## src/rtl/itch_rx_frame_sequencer.sv

```systemverilog
// Frame sequencer for 802.1Q/IPv4/UDP/MoldUDP64 receive frames.
// Counts beats, checks headers, raises layer strobes and gates ITCH payload.
module itch_rx_frame_sequencer #(
    parameter int unsigned CNT_W    = 16,
    parameter int unsigned MAX_WORD = 127
) (
    input  logic             clk,
    input  logic             rst,
    input  logic [63:0]      rx_data_net,
    input  logic             rx_sof_net,
    input  logic             rx_eof_net,
    input  logic [2:0]       rx_len_net,
    input  logic             rx_vld_net,
    input  logic [15:0]      cfg_udp_port,
    input  logic             cfg_port_chk_en,
    output logic [6:0]       word_cnt,
    output logic [63:0]      data_out,
    output logic             eth_en,
    output logic             ip_en,
    output logic             udp_en,
    output logic             mold_en,
    output logic             payload_vld,
    output logic             payload_sof,
    output logic             payload_eof,
    output logic [2:0]       payload_len,
    output logic [15:0]      msg_count,
    output logic             frame_ok,
    output logic             frame_drop,
    output logic [2:0]       drop_cause,
    output logic             end_of_session,
    output logic [CNT_W-1:0] ok_cnt,
    output logic [CNT_W-1:0] drop_cnt
);

    typedef enum logic [1:0] {S_IDLE, S_HDR, S_PAYLOAD, S_DROP} state_t;

    state_t     state_q;
    logic [6:0] word_cnt_q;
    logic [6:0] beat_idx_d;
    logic [2:0] hdr_cause_d;
    logic [3:0] strobe_d;
    logic [15:0] mc_d;

    assign word_cnt = word_cnt_q;

    always_comb begin
        beat_idx_d = '0;
        if (!rx_sof_net) begin
            beat_idx_d = (word_cnt_q == 7'(MAX_WORD)) ? word_cnt_q : word_cnt_q + 7'd1;
        end
        hdr_cause_d = '0;
        case (beat_idx_d)
            7'd1: if (rx_data_net[31:16] != 16'h8100) hdr_cause_d = 3'd1;
            7'd2: begin
                if (rx_data_net[63:48] != 16'h0800)     hdr_cause_d = 3'd2;
                else if (rx_data_net[47:40] != 8'h45)   hdr_cause_d = 3'd3;
            end
            7'd3: if (rx_data_net[39:32] != 8'h11) hdr_cause_d = 3'd4;
            7'd5: if (cfg_port_chk_en && rx_data_net[63:48] != cfg_udp_port) hdr_cause_d = 3'd5;
            default: hdr_cause_d = '0;
        endcase
        strobe_d[3] = (beat_idx_d <= 7'd2);
        strobe_d[2] = (beat_idx_d >= 7'd2) && (beat_idx_d <= 7'd4);
        strobe_d[1] = (beat_idx_d >= 7'd4) && (beat_idx_d <= 7'd5);
        strobe_d[0] = (beat_idx_d >= 7'd5) && (beat_idx_d <= 7'd8);
        // Word 8 carries the message count itself, so use it directly on that beat.
        mc_d = (beat_idx_d == 7'd8) ? rx_data_net[63:48] : msg_count;
    end

    always_ff @(posedge clk or negedge rst) begin
        if (!rst) begin
            state_q        <= S_IDLE;
            word_cnt_q     <= '0;
            data_out       <= '0;
            eth_en         <= 1'b0;
            ip_en          <= 1'b0;
            udp_en         <= 1'b0;
            mold_en        <= 1'b0;
            payload_vld    <= 1'b0;
            payload_sof    <= 1'b0;
            payload_eof    <= 1'b0;
            payload_len    <= '0;
            msg_count      <= '0;
            frame_ok       <= 1'b0;
            frame_drop     <= 1'b0;
            drop_cause     <= '0;
            end_of_session <= 1'b0;
            ok_cnt         <= '0;
            drop_cnt       <= '0;
        end else begin
            eth_en         <= 1'b0;
            ip_en          <= 1'b0;
            udp_en         <= 1'b0;
            mold_en        <= 1'b0;
            payload_vld    <= 1'b0;
            payload_sof    <= 1'b0;
            payload_eof    <= 1'b0;
            payload_len    <= '0;
            frame_ok       <= 1'b0;
            frame_drop     <= 1'b0;
            drop_cause     <= '0;
            end_of_session <= 1'b0;
            if (rx_vld_net) begin
                data_out <= rx_data_net;
                if (rx_sof_net) begin
                    word_cnt_q <= '0;
                    eth_en     <= 1'b1;
                    state_q    <= rx_eof_net ? S_IDLE : S_HDR;
                    if (state_q == S_HDR || state_q == S_PAYLOAD) begin
                        frame_drop <= 1'b1;
                        drop_cause <= 3'd7;
                        drop_cnt   <= drop_cnt + 1'b1;
                    end else if (rx_eof_net) begin
                        frame_drop <= 1'b1;
                        drop_cause <= 3'd6;
                        drop_cnt   <= drop_cnt + 1'b1;
                    end
                end else begin
                    case (state_q)
                        S_HDR: begin
                            word_cnt_q <= beat_idx_d;
                            {eth_en, ip_en, udp_en, mold_en} <= strobe_d;
                            if (hdr_cause_d != 3'd0) begin
                                frame_drop <= 1'b1;
                                drop_cause <= hdr_cause_d;
                                drop_cnt   <= drop_cnt + 1'b1;
                                state_q    <= rx_eof_net ? S_IDLE : S_DROP;
                            end else if (beat_idx_d == 7'd8) begin
                                msg_count   <= mc_d;
                                payload_vld <= (mc_d != 16'h0000);
                                payload_sof <= (mc_d != 16'h0000);
                                state_q     <= rx_eof_net ? S_IDLE : S_PAYLOAD;
                                if (rx_eof_net) begin
                                    payload_eof    <= (mc_d != 16'h0000);
                                    payload_len    <= (mc_d != 16'h0000) ? rx_len_net : 3'd0;
                                    frame_ok       <= 1'b1;
                                    ok_cnt         <= ok_cnt + 1'b1;
                                    end_of_session <= (mc_d == 16'hFFFF);
                                end
                            end else if (rx_eof_net) begin
                                frame_drop <= 1'b1;
                                drop_cause <= 3'd6;
                                drop_cnt   <= drop_cnt + 1'b1;
                                state_q    <= S_IDLE;
                            end
                        end
                        S_PAYLOAD: begin
                            word_cnt_q  <= beat_idx_d;
                            payload_vld <= (msg_count != 16'h0000);
                            if (rx_eof_net) begin
                                payload_eof    <= (msg_count != 16'h0000);
                                payload_len    <= (msg_count != 16'h0000) ? rx_len_net : 3'd0;
                                frame_ok       <= 1'b1;
                                ok_cnt         <= ok_cnt + 1'b1;
                                end_of_session <= (msg_count == 16'hFFFF);
                                state_q        <= S_IDLE;
                            end
                        end
                        S_DROP: begin
                            word_cnt_q <= beat_idx_d;
                            if (rx_eof_net) state_q <= S_IDLE;
                        end
                        default: state_q <= S_IDLE;
                    endcase
                end
            end
        end
    end

endmodule

```

## config.mk

```make
export PLATFORM = asap7
export DESIGN_NAME = itch_rx_frame_sequencer
export DESIGN_NICKNAME = d
export VERILOG_FILES = /design/src/rtl/itch_rx_frame_sequencer.sv
export SDC_FILE = /design/constraint.sdc
export NUM_CORES = 1
export LEC_CHECK = 0
export ABC_AREA = 1
export BUFFER_PORTS_ARGS = -buffer_cell BUFx4_ASAP7_75t_R
export CAP_MARGIN = 0
export CORE_MARGIN = 0.75
export CORE_UTILIZATION = 50
export CORNER = WC
export CTS_CLUSTER_DIAMETER = 40
export DETAILED_ROUTE_END_ITERATION = 10
export PLACE_DENSITY = 0.83
export SLEW_MARGIN = 20
export SYNTH_ARGS = -nofsm -noshare
export SYNTH_HDL_FRONTEND = slang
export SYNTH_SLANG_ARGS = --single-unit
```

## constraint.sdc

```tcl
# times in ps, capacitances in fF
create_clock -name clk -period 1720 [get_ports clk]
set_input_delay 86 -clock clk [delete_from_list [all_inputs] [get_ports clk]]
set_output_delay 86 -clock clk [all_outputs]
set_load 1 [all_outputs]
```

==> results of run 1 <==
-- kinds of logic (layout without fill, tap and decap cells) --
kind of cell / after synthesis / count (layout)
AND/OR/NAND/NOR: 332 / 332
buffers and inverters: 228 / 502
AO/OA/AOI/OAI: 226 / 226
flip-flops: 137 / 137
XOR/XNOR: 36 / 36
other: 1 / 137
-- area by class of cell --
type                       instances  area (µm²)
clock buffer                      18        3.44
timing repair buffer             275        26.8
multi-input combinational        594        61.3
fill                            1250        83.5
tie                              137        5.99
clock inverter                    14        1.85
tap                              116        3.38
inverter                         195        8.75
sequential                       137        51.9
-- state kept, by name (all words and copies together), names as in the netlist --
register	cells
data_out	64
drop_cause	3
drop_cnt	16
end_of_session	1
eth_en	1
frame_drop	1
frame_ok	1
ip_en	1
mold_en	1
msg_count	16
ok_cnt	16
payload_eof	1
payload_len	3
payload_sof	1
payload_vld	1
state_q	2
udp_en	1
word_cnt	7
-- layer usage --
metal / routed length, µm / track usage [%] / up-vias
M3: 1320 / 21.8 / 591
M5: 86 / 2.76 / 2
M1: - / - / 3657
M2: 950 / 24.8 / 5125
M4: 305 / 3.74 / 126
M6: 0 / 0 / 2
M7: 0 / 0 / -
-- layout by cell type (no fill, tap or decap), types with 33 or more instances in the layout --
cell type	n
NAND2x1_ASAP7_75t_R	52
NOR2x1_ASAP7_75t_R	159
TIEHIx1_ASAP7_75t_R	137
XOR2x2_ASAP7_75t_R	33
DFFASRHQNx1_ASAP7_75t_R	137
BUFx2_ASAP7_75t_R	51
INVx1_ASAP7_75t_R	183
BUFx4_ASAP7_75t_R	222
AO21x1_ASAP7_75t_R	120
OAI21x1_ASAP7_75t_R	63
-- final timing paths --
path | from | endpoint | slack, ps | cells past startpoint
max | word_cnt[1] | drop_cnt[0] | 929 | 12
min | rst | data_out[4] | 7 | 2
max reg2reg | word_cnt[1] | drop_cnt[0] | 929 | 12
min reg2reg | ok_cnt[11] | ok_cnt[11] | 83 | 1
max in group asynchronous | rst | data_out[27] | 1488 | 3
min in group clk | rx_data_net[27] | data_out[27] | 7 | 2
-- metrics by stage --
stage	util [%]	hold WS (ps)
floorplan	-	57.8
global placement	62.6	83.7
detailed placement	62.6	84.5
CTS	65.2	0.0246
global route	66.2	0.797
finish	66.2	6.55
-- power by group through the flow --
stage           logic, W  registers, W  clock network [W]
2_1_floorplan  0.0000578     0.0000746                  0
3_3_place_gp   0.0000825     0.0000754                  0
3_5_place_dp   0.0000833     0.0000755                  0
4_1_cts        0.0000839     0.0000744          0.0000710
5_1_grt        0.0000893     0.0000750          0.0000735
6_report       0.0000849     0.0000743          0.0000699
-- what timing repair did --
action | in CTS | in global routing
setup endpoints to repair | 0 | 0
endpoints found under the hold margin | 86 | 35
gates resized for setup | 0 | 0
setup buffers | 0 | 0
hold buffers | 14 | 35
==> load_flow_metrics.sql, run 1 <==
INSERT INTO impl_metrics (metric_group, metric, value, unit) VALUES
('synthesis', 'yosysSeqAreaShare', '41.6', '%'),
('drt', 'detail-route-antenna-nets', '0', ''),
('status', 'status', 'finished, final reports clean', ''),
('clock_network', 'cts_sinks', '137', ''),
('sta', 'timing.final.hold_violations', '0', ''),
('power', 'switching_share', '36.0', '%'),
('power', 'seq_power_share', '32.4', '%'),
('power', 'power.combinational.fraction', '37.0', '%'),
('placed_design', 'pre_cts_ws', '937', 'ps'),
('drt', 'first_iter_violations', '221', ''),
('power', 'total_power', '0.000229', 'W'),
('grt', 'grt_max_degree', '97', ''),
('die', 'fp-row-count', '58', ''),
('drt', 'detail_route.wirelength', '2.66', 'mm'),
('synthesis', 'netlist-cell-type-count', '39', ''),
('synthesis', 'post_synth_inst_count', '960', ''),
('synthesis', 'synth.avg_cell_area', '0.130', 'µm²'),
('drt', 'routed-via-count', '9503', ''),
('die', 'die_area', '299', 'µm²'),
('sta', 'maxSlewViolCount', '0', ''),
('drt', 'drt_first_pass_iters', '4', ''),
('power', 'power_leakage', '1830', 'nW'),
('die', 'core', '247', 'µm²'),
('clock_network', 'cts_buffer_depth', '2', ''),
('critical_path', 'crit_path_end_kind', 'register', ''),
('sta', 'tns', '0', 'ps'),
('synthesis', 'synth-async-reset-ratio', '100', '%'),
('sta', 'max_freq', '1260', 'MHz'),
('finish', 'fin_area', '163', 'µm²'),
('die', 'die_w', '17.3', 'µm'),
('power', 'power.switching', '0.0000826', 'W'),
('grt', 'gr-usage-all-layers', '10.8', '%'),
('clock_network', 'cts-buffers-inserted', '17', ''),
('placed_design', 'dpl.cell_count', '1405', ''),
('critical_path', 'critical_path_class', 'reg2reg', ''),
('finish', 'post_route_cells_drive_above_1_share', '30.0', '%'),
('finish', 'layout.nets', '1446', ''),
('grt', 'grt-ovfl-total', '0', ''),
('power', 'vdd.ir_drop.worst', '0.584', 'mV'),
('finish', 'antenna_cells_inserted', '0', ''),
('synthesis', 'yosys.cell_count.top_type', 'INVx1_ASAP7_75t_R', ''),
('job', 'max-cap-violations', '0', ''),
('clock_network', 'ctsHtreeMaxLevel', '4', ''),
('sta', 'rsz_0062_raised_after_global_routing', 'no', ''),
('placed_design', 'gp_routability_congestion', '0.567', ''),
('sta', 'timing_worst_slew_pin_value', '262', 'ps'),
('clock_network', 'cts.reportedPaths.clkPinSlew', '25', 'ps'),
('drt', 'drc', '0', ''),
('synthesis', 'synthesis.yosys.warnings', '1', ''),
('synthesis', 'dominantRegCellSynth', 'DFFASRHQNx1_ASAP7_75t_R', ''),
('critical_path', 'required_time_reported_for_the_critical_path_endpoint', '1811', 'ps'),
('placed_design', 'post_detailed_placement_cell_area', '155', 'µm²'),
('sta', 'finalCritPeriodShare', '46.0', '%'),
('power', 'clkPwrFrac', '30.5', '%'),
('synthesis', 'post_synth_xor_area_fraction', '4.64', '%'),
('synthesis', 'synth-adder-area-share', '0', '%'),
('placed_design', 'hpwl', '2.05', 'mm'),
('critical_path', 'timing.critical_path.slowest_cell_delay', '123', 'ps'),
('synthesis', 'synth.top_cells.by_count', 'INVx1_ASAP7_75t_R (184), NOR2x1_ASAP7_75t_R (159), DFFASRHQNx1_ASAP7_75t_R (137)', ''),
('critical_path', 'worst-path-max-fanout', '19', ''),
('synthesis', 'synthDominantCellAreaShare', '41.6', '%'),
('sta', 'setup_viol', '0', ''),
('die', 'die_h', '17.3', 'µm'),
('synthesis', 'synthesized_area_fraction_occupied_by_and_or_nand_nor_cells', '26.1', '%'),
('critical_path', 'critical_path.startpoint_type', 'register', ''),
('critical_path', 'worst-endpoint-arrival', '882', 'ps'),
('power', 'powerDensity', '1400', 'nW/µm²'),
('placed_design', 'port-buffer-count', '223', ''),
('grt', 'number_of_global_route_vias_before_repair', '8951', ''),
('synthesis', 'ys_ff_latch', '137', ''),
('drt', 'route.detailed.vias_per_inst', '6.40', '');
(Power assumes the default switching activity.)
==> inputs of run 2 (changes only) <==
- clock period: 1720 -> 760 ps (I/O delays scaled with it)
==> load_flow_metrics.sql, run 2 (same netlist as run 1, synthesis figures left out) <==
INSERT INTO impl_metrics (metric_group, metric, value, unit) VALUES
('status', 'status', 'finished, final reports clean', ''),
('clock_network', 'cts-buffers-inserted', '17', ''),
('drt', 'routed-via-count', '10190', ''),
('clock_network', 'worstSkewPairLatency', '124', 'ps'),
('sta', 'finalCritPeriodShare', '94.3', '%'),
('sta', 'rsz_0062_raised_after_global_routing', 'no', ''),
('critical_path', 'crit_start', 'word_cnt[1]', ''),
('drt', 'first_iter_violations', '253', ''),
('critical_path', 'crit_path_end_kind', 'register', ''),
('power', 'powerDensity', '3090', 'nW/µm²'),
('drt', 'detail-route-antenna-nets', '0', ''),
('power', 'seq_power_share', '31.7', '%'),
('clock_network', 'ctsHtreeMaxLevel', '4', ''),
('finish', 'syn2layout_area_growth', '37.4', '%'),
('job', 'max-cap-violations', '0', ''),
('critical_path', 'cp.buffers_inverters', '3', ''),
('sta', 'setup_viol', '0', ''),
('power', 'power_leakage', '1950', 'nW'),
('drt', 'drc', '0', ''),
('die', 'start_util', '50.6', '%'),
('power', 'switching_share', '35.1', '%'),
('hold_path', 'hold_path.class', 'in2async', ''),
('sta', 'timing.slew.headroom', '20.1', '%'),
('finish', 'registers.top_by_ff_count', 'data_out', ''),
('sta', 'max_freq', '1400', 'MHz'),
('clock_network', 'tritoncts', 'done', ''),
('drt', 'detail_route.wirelength', '2.86', 'mm'),
('clock_network', 'cts.reportedPaths.clkPinSlew', '24', 'ps'),
('placed_design', 'gp_routability_congestion', '0.559', ''),
('grt', 'grt-ovfl-total', '0', ''),
('placed_design', 'hpwl', '2.05', 'mm'),
('die', 'io_pins', '224', ''),
('finish', 'layout_commonest_cell', 'BUFx4_ASAP7_75t_R', ''),
('critical_path', 'rrSetupSlack', '43', 'ps'),
('critical_path', 'worst-r2r-cell-count', '16', ''),
('grt', 'grt_pass1_wl', '4.64', 'mm'),
('power', 'clkPwrFrac', '30.9', '%'),
('sta', 'timing.final.hold_violations', '0', ''),
('sta', 'timing_worst_slew_pin_value', '256', 'ps'),
('sta', 'final_critical_path_setup_slack', '43.4', 'ps'),
('sta', 'crit_path_time_final', '717', 'ps'),
('placed_design', 'pre_cts_ws', '83.2', 'ps'),
('power', 'vdd.ir_drop.worst', '1.55', 'mV'),
('die', 'die_area', '299', 'µm²'),
('finish', 'layout_common_cells', 'BUFx4_ASAP7_75t_R (222), INVx1_ASAP7_75t_R (184), NOR2x1_ASAP7_75t_R (159)', ''),
('critical_path', 'timing.rr.end', 'payload_len[2]', ''),
('drt', 'route.detailed.wl_per_inst', '1.80', 'µm'),
('critical_path', 'cp_cell_sequence', 'NOR2x2 > AND2x4 > NAND2x2 > INVx1 > OAI21x1 > NAND2x2 > BUFx2 > OAI21x1 > NAND2x1 > NOR2x1 > NAND2x1 > NOR2x1 > AOI21x1 > OAI21x1 > NOR2x1 > BUFx2', ''),
('power', 'power.internal', '0.000342', 'W'),
('clock_network', 'post_cts.repair.setup_buffers', '0', ''),
('clock_network', 'clockRootBuffer', 'BUFx4_ASAP7_75t_R', ''),
('die', 'core', '247', 'µm²'),
('critical_path', 'worst-endpoint-arrival', '805', 'ps'),
('critical_path', 'worstReg2RegStart', 'word_cnt[1]', ''),
('finish', 'largest_register_ff_count', '64', ''),
('die', 'die_h', '17.3', 'µm'),
('critical_path', 'critical_path.top_delay_family', 'simple AND/OR/NAND/NOR gates', ''),
('drt', 'drt_first_pass_iters', '4', ''),
('grt', 'grt_max_degree', '95', ''),
('clock_network', 'cts-hold-fix-buffers', '149', ''),
('critical_path', 'worst-path-max-fanout', '16', ''),
('grt', 'number_of_global_route_vias_before_repair', '9729', ''),
('critical_path', 'timing.critical_path.slowest_cell_delay', '124', 'ps'),
('finish', 'antenna_cells_inserted', '0', ''),
('drt', 'route.detailed.vias_per_inst', '6.40', ''),
('grt', 'gr-usage-all-layers', '11.8', '%'),
('critical_path', 'critical_path.startpoint_type', 'register', ''),
('sta', 'worst_clock_skew', '8.44', 'ps'),
('power', 'power.switching', '0.000186', 'W'),
('clock_network', 'cts_sinks', '137', ''),
('die', 'fp-row-count', '58', ''),
('placed_design', 'port-buffer-count', '223', ''),
('clock_network', 'cts_buffer_depth', '2', ''),
('finish', 'layout.nets', '1553', ''),
('critical_path', 'critical-path-slowest-cell', 'DFFASRHQNx1_ASAP7_75t_R', ''),
('power', 'power.combinational.fraction', '37.4', '%'),
('die', 'die_w', '17.3', 'µm'),
('critical_path', 'critical_path_class', 'reg2reg', ''),
('sta', 'maxSlewViolCount', '0', ''),
('critical_path', 'required_time_reported_for_the_critical_path_endpoint', '849', 'ps'),
('sta', 'tns', '0', 'ps'),
('finish', 'post_route_cells_drive_above_1_share', '35.0', '%');
-- run 2: cell count changes in the layout (fill, tap and decap cells not counted), sizes merged --
cell	delta
INV	-3
BUF	+110
-- run 2: final cells by class --
| cell class | instances | area [µm²] |
|---|---|---|
| timing repair buffer | 382 | 34.7 |
| clock inverter | 11 | 1.44 |
| tap | 116 | 3.38 |
| inverter | 195 | 8.73 |
| tie | 137 | 5.99 |
| sequential | 137 | 51.9 |
| fill | 1222 | 75.4 |
| multi-input combinational | 594 | 61.3 |
| clock buffer | 21 | 4.02 |
-- run 2: layer usage --
metal	vias to the layer above	GRT usage (%)	wire length (µm)
M1	3870	-	-
M2	5450	26.8	988
M3	740	24.2	1440
M4	128	3.95	343
M5	2	2.79	91
M6	0	0	1
M7	-	0	0
-- run 2: worst max path at each step --
stage	endpoint	slack, ps	cells after the start
2_1_floorplan	drop_cnt[14]	140	14
3_3_place_gp	payload_eof	97	15
3_5_place_dp	drop_cnt[7]	83	12
4_1_cts	payload_len[2]	50	16
5_1_grt	payload_len[2]	22	16
6_report	payload_len[2]	43	16
-- run 2: worst reg2reg max path, stage delays in order (launching register included) --
cell                     delay [ps]
DFFASRHQNx1_ASAP7_75t_R         124
NOR2x2_ASAP7_75t_R               50
AND2x4_ASAP7_75t_R               46
NAND2x2_ASAP7_75t_R              28
INVx1_ASAP7_75t_R                23
OAI21x1_ASAP7_75t_R              22
NAND2x2_ASAP7_75t_R              37
BUFx2_ASAP7_75t_R                87
OAI21x1_ASAP7_75t_R              35
NAND2x1_ASAP7_75t_R              32
NOR2x1_ASAP7_75t_R               24
NAND2x1_ASAP7_75t_R              32
NOR2x1_ASAP7_75t_R               27
AOI21x1_ASAP7_75t_R              26
OAI21x1_ASAP7_75t_R              36
NOR2x1_ASAP7_75t_R               24
BUFx2_ASAP7_75t_R                30
-- run 2: metrics by stage --
stage          hold slack [ps]  instance area, µm²  utilization [%]  instances  power (W)
2_1_floorplan             9.75                 131                -       1096   0.000298
3_3_place_gp              78.4                 155             62.8       1412   0.000355
3_5_place_dp              77.9                 155             62.8       1412   0.000357
4_1_cts                   4.18                 171             69.4       1593   0.000530
5_1_grt                 0.0359                 171             69.4       1593   0.000548
6_report                  2.97                 171             69.4       1593   0.000530
-- run 2: power groups by stage --
stage          Clock [W]  Sequential (W)  Combinational [W]
5_1_grt         0.000171        0.000169           0.000208
3_3_place_gp           0        0.000170           0.000185
6_report        0.000163        0.000168           0.000198
4_1_cts         0.000165        0.000168           0.000198
3_5_place_dp           0        0.000170           0.000187
2_1_floorplan          0        0.000168           0.000130
==> inputs of run 3 (changes only) <==
- GPL_ROUTABILITY_DRIVEN: not set -> 0
- MAX_ROUTING_LAYER: not set -> M5
==> load_flow_metrics.sql, run 3 (same netlist as run 1, synthesis figures left out) <==
INSERT INTO impl_metrics (metric_group, metric, value, unit) VALUES
('placed_design', 'port-buffer-count', '223', ''),
('finish', 'fin_area', '172', 'µm²'),
('critical_path', 'worst-endpoint-arrival', '805', 'ps'),
('clock_network', 'cts-hold-fix-buffers', '151', ''),
('die', 'io_pins', '224', ''),
('finish', 'layout.nets', '1557', ''),
('drt', 'm4RoutedLength', '342', 'µm'),
('clock_network', 'cts.reportedPaths.clkPinSlew', '24', 'ps'),
('sta', 'rsz_0062_raised_after_global_routing', 'no', ''),
('finish', 'layout_commonest_cell', 'BUFx4_ASAP7_75t_R', ''),
('critical_path', 'critical-path-slowest-cell', 'DFFASRHQNx1_ASAP7_75t_R', ''),
('power', 'switching_share', '35.0', '%'),
('critical_path', 'rrSetupSlack', '43', 'ps'),
('power', 'powerDensity', '3080', 'nW/µm²'),
('sta', 'timing_worst_slew_pin_value', '178', 'ps'),
('power', 'clkPwrFrac', '30.9', '%'),
('drt', 'drt_first_pass_iters', '4', ''),
('clock_network', 'worstSkewPairLatency', '124', 'ps'),
('clock_network', 'cts_buffer_depth', '2', ''),
('sta', 'max_freq', '1390', 'MHz'),
('grt', 'gr-usage-all-layers', '15.5', '%'),
('power', 'vdd.ir_drop.worst', '1.32', 'mV'),
('grt', 'grt_max_degree', '95', ''),
('clock_network', 'tritoncts', 'done', ''),
('power', 'seq_power_share', '31.6', '%'),
('die', 'die_h', '17.3', 'µm'),
('die', 'start_util', '50.6', '%'),
('drt', 'route.detailed.wl_per_inst', '1.81', 'µm'),
('critical_path', 'critical_path.startpoint_type', 'register', ''),
('drt', 'detailroute.wirelength.m3', '1.45', 'mm'),
('sta', 'tns', '0', 'ps'),
('status', 'status', 'finished, final reports clean', ''),
('drt', 'drt-m2-wl', '998', 'µm'),
('hold_path', 'hold_path.class', 'in2async', ''),
('critical_path', 'crit_path_end_kind', 'register', ''),
('grt', 'number_of_global_route_vias_before_repair', '9701', ''),
('drt', 'first_iter_violations', '142', ''),
('critical_path', 'critical_path_class', 'reg2reg', ''),
('placed_design', 'post_detailed_placement_cell_area', '155', 'µm²'),
('critical_path', 'worst-r2r-cell-count', '16', ''),
('job', 'max-cap-violations', '0', ''),
('placed_design', 'hpwl', '2.04', 'mm'),
('clock_network', 'ctsHtreeMaxLevel', '4', ''),
('sta', 'setup_viol', '0', ''),
('finish', 'syn2layout_area_growth', '37.9', '%'),
('sta', 'crit_path_time_final', '717', 'ps'),
('drt', 'route.detailed.vias_per_inst', '6.28', ''),
('die', 'fp-row-count', '58', ''),
('grt', 'grt-ovfl-total', '0', ''),
('critical_path', 'cp_cell_sequence', 'NOR2x2 > AND2x4 > NAND2x2 > INVx1 > OAI21x1 > NAND2x2 > BUFx2 > OAI21x1 > NAND2x1 > NOR2x1 > NAND2x1 > NOR2x1 > AOI21x1 > OAI21x1 > NOR2x1 > BUFx2', ''),
('finish', 'antenna_cells_inserted', '0', ''),
('drt', 'routed-via-count', '10027', ''),
('die', 'core', '247', 'µm²'),
('drt', 'drc', '0', ''),
('clock_network', 'cts_sinks', '137', ''),
('sta', 'worst_clock_skew', '9.70', 'ps'),
('grt', 'grt_pass1_wl', '4.66', 'mm'),
('clock_network', 'clockRootBuffer', 'BUFx4_ASAP7_75t_R', ''),
('power', 'power.combinational.fraction', '37.5', '%'),
('critical_path', 'crit_start', 'word_cnt[1]', ''),
('critical_path', 'worstReg2RegStart', 'word_cnt[1]', ''),
('sta', 'timing.slew.headroom', '44.3', '%'),
('finish', 'post_route_cells_drive_above_1_share', '35.2', '%'),
('sta', 'timing.final.hold_violations', '0', ''),
('critical_path', 'worstSetupEndpoint', 'payload_len[2]', ''),
('power', 'power.internal', '0.000343', 'W'),
('grt', 'm2_usage', '26.7', '%'),
('finish', 'registers.top_by_ff_count', 'data_out', ''),
('sta', 'finalCritPeriodShare', '94.4', '%'),
('clock_network', 'cts-buffers-inserted', '17', ''),
('grt', 'grt_util_m4', '4.08', '%'),
('grt', 'm3_usage', '24.4', '%'),
('die', 'die_area', '299', 'µm²'),
('grt', 'highest_utilization_routing_layer_at_the_global_route_stage', 'M2', ''),
('finish', 'largest_register_ff_count', '64', ''),
('die', 'die_w', '17.3', 'µm'),
('finish', 'layout_common_cells', 'BUFx4_ASAP7_75t_R (222), INVx1_ASAP7_75t_R (184), NOR2x1_ASAP7_75t_R (159), BUFx2_ASAP7_75t_R (159)', ''),
('power', 'power.switching', '0.000186', 'W'),
('power', 'power_leakage', '1970', 'nW'),
('sta', 'maxSlewViolCount', '0', ''),
('critical_path', 'timing.critical_path.slowest_cell_delay', '124', 'ps'),
('critical_path', 'timing.rr.end', 'payload_len[2]', ''),
('critical_path', 'required_time_reported_for_the_critical_path_endpoint', '847', 'ps'),
('critical_path', 'worst-path-max-fanout', '16', ''),
('drt', 'detail_route.wirelength', '2.89', 'mm'),
('clock_network', 'post_cts.repair.setup_buffers', '0', ''),
('drt', 'detail-route-antenna-nets', '0', '');
## run 3: worst min path at each step
stage / start / to / slack (ps) / cells past startpoint
2_1_floorplan: rst / data_out[0] / 10 / 0
3_3_place_gp: rst / data_out[4] / 79 / 1
3_5_place_dp: rst / data_out[4] / 79 / 1
4_1_cts: rx_data_net[0] / data_out[0] / 5 / 4
5_1_grt: rx_data_net[0] / data_out[0] / 3 / 4
6_report: rst / msg_count[2] / 5 / 4
## run 3: layout make-up
class,count,area [µm²]
tie cells,137,5.99
flip-flops and latches,137,51.9
fillers,1234,74.7
well taps,116,3.38
repair buffers,386,35.6
inverters,195,8.73
multi-input cells,594,61.3
clock buffers,21,4.02
clock inverters,11,1.25
## run 3: critical path, delay by kind of cell (launching register included)
| kind | cells | cell delay, ps |
|---|---|---|
| AOI/OAI and AO/OA | 4 | 120 |
| buffers and inverters | 3 | 139 |
| DFF | 1 | 124 |
| and+or+nand+nor | 9 | 291 |
## run 3: per-layer routing
metal / part of all wire [%] / vias to the layer above
M1: - / 3878
M2: 35 / 5347
M3: 50 / 685
M4: 12 / 117
M5: 3.4 / 0
M6: 0 / 0
M7: 0 / -
## run 3: power by group through the flow
stage	combinational, W	clock (W)	sequential (W)
floorplan	0.000130	0	0.000168
global placement	0.000185	0	0.000170
global route	0.000209	0.000171	0.000169
finish	0.000199	0.000164	0.000168
CTS	0.000198	0.000165	0.000168
detailed placement	0.000186	0	0.000170
## run 3: stage by stage
step | util (%) | total power, W | hold slack (ps) | setup WS, ps | cells
final | 69.7 | 0.000530 | 4.73 | 42.6 | 1597
after global routing | 69.7 | 0.000549 | 2.67 | 16.2 | 1597
after CTS | 69.4 | 0.000531 | 4.99 | 48.3 | 1595
after detailed placement | 62.8 | 0.000357 | 79.3 | 82.0 | 1412
after global placement | 62.8 | 0.000355 | 78.7 | 96.3 | 1412
after floorplan | - | 0.000298 | 9.75 | 140 | 1096
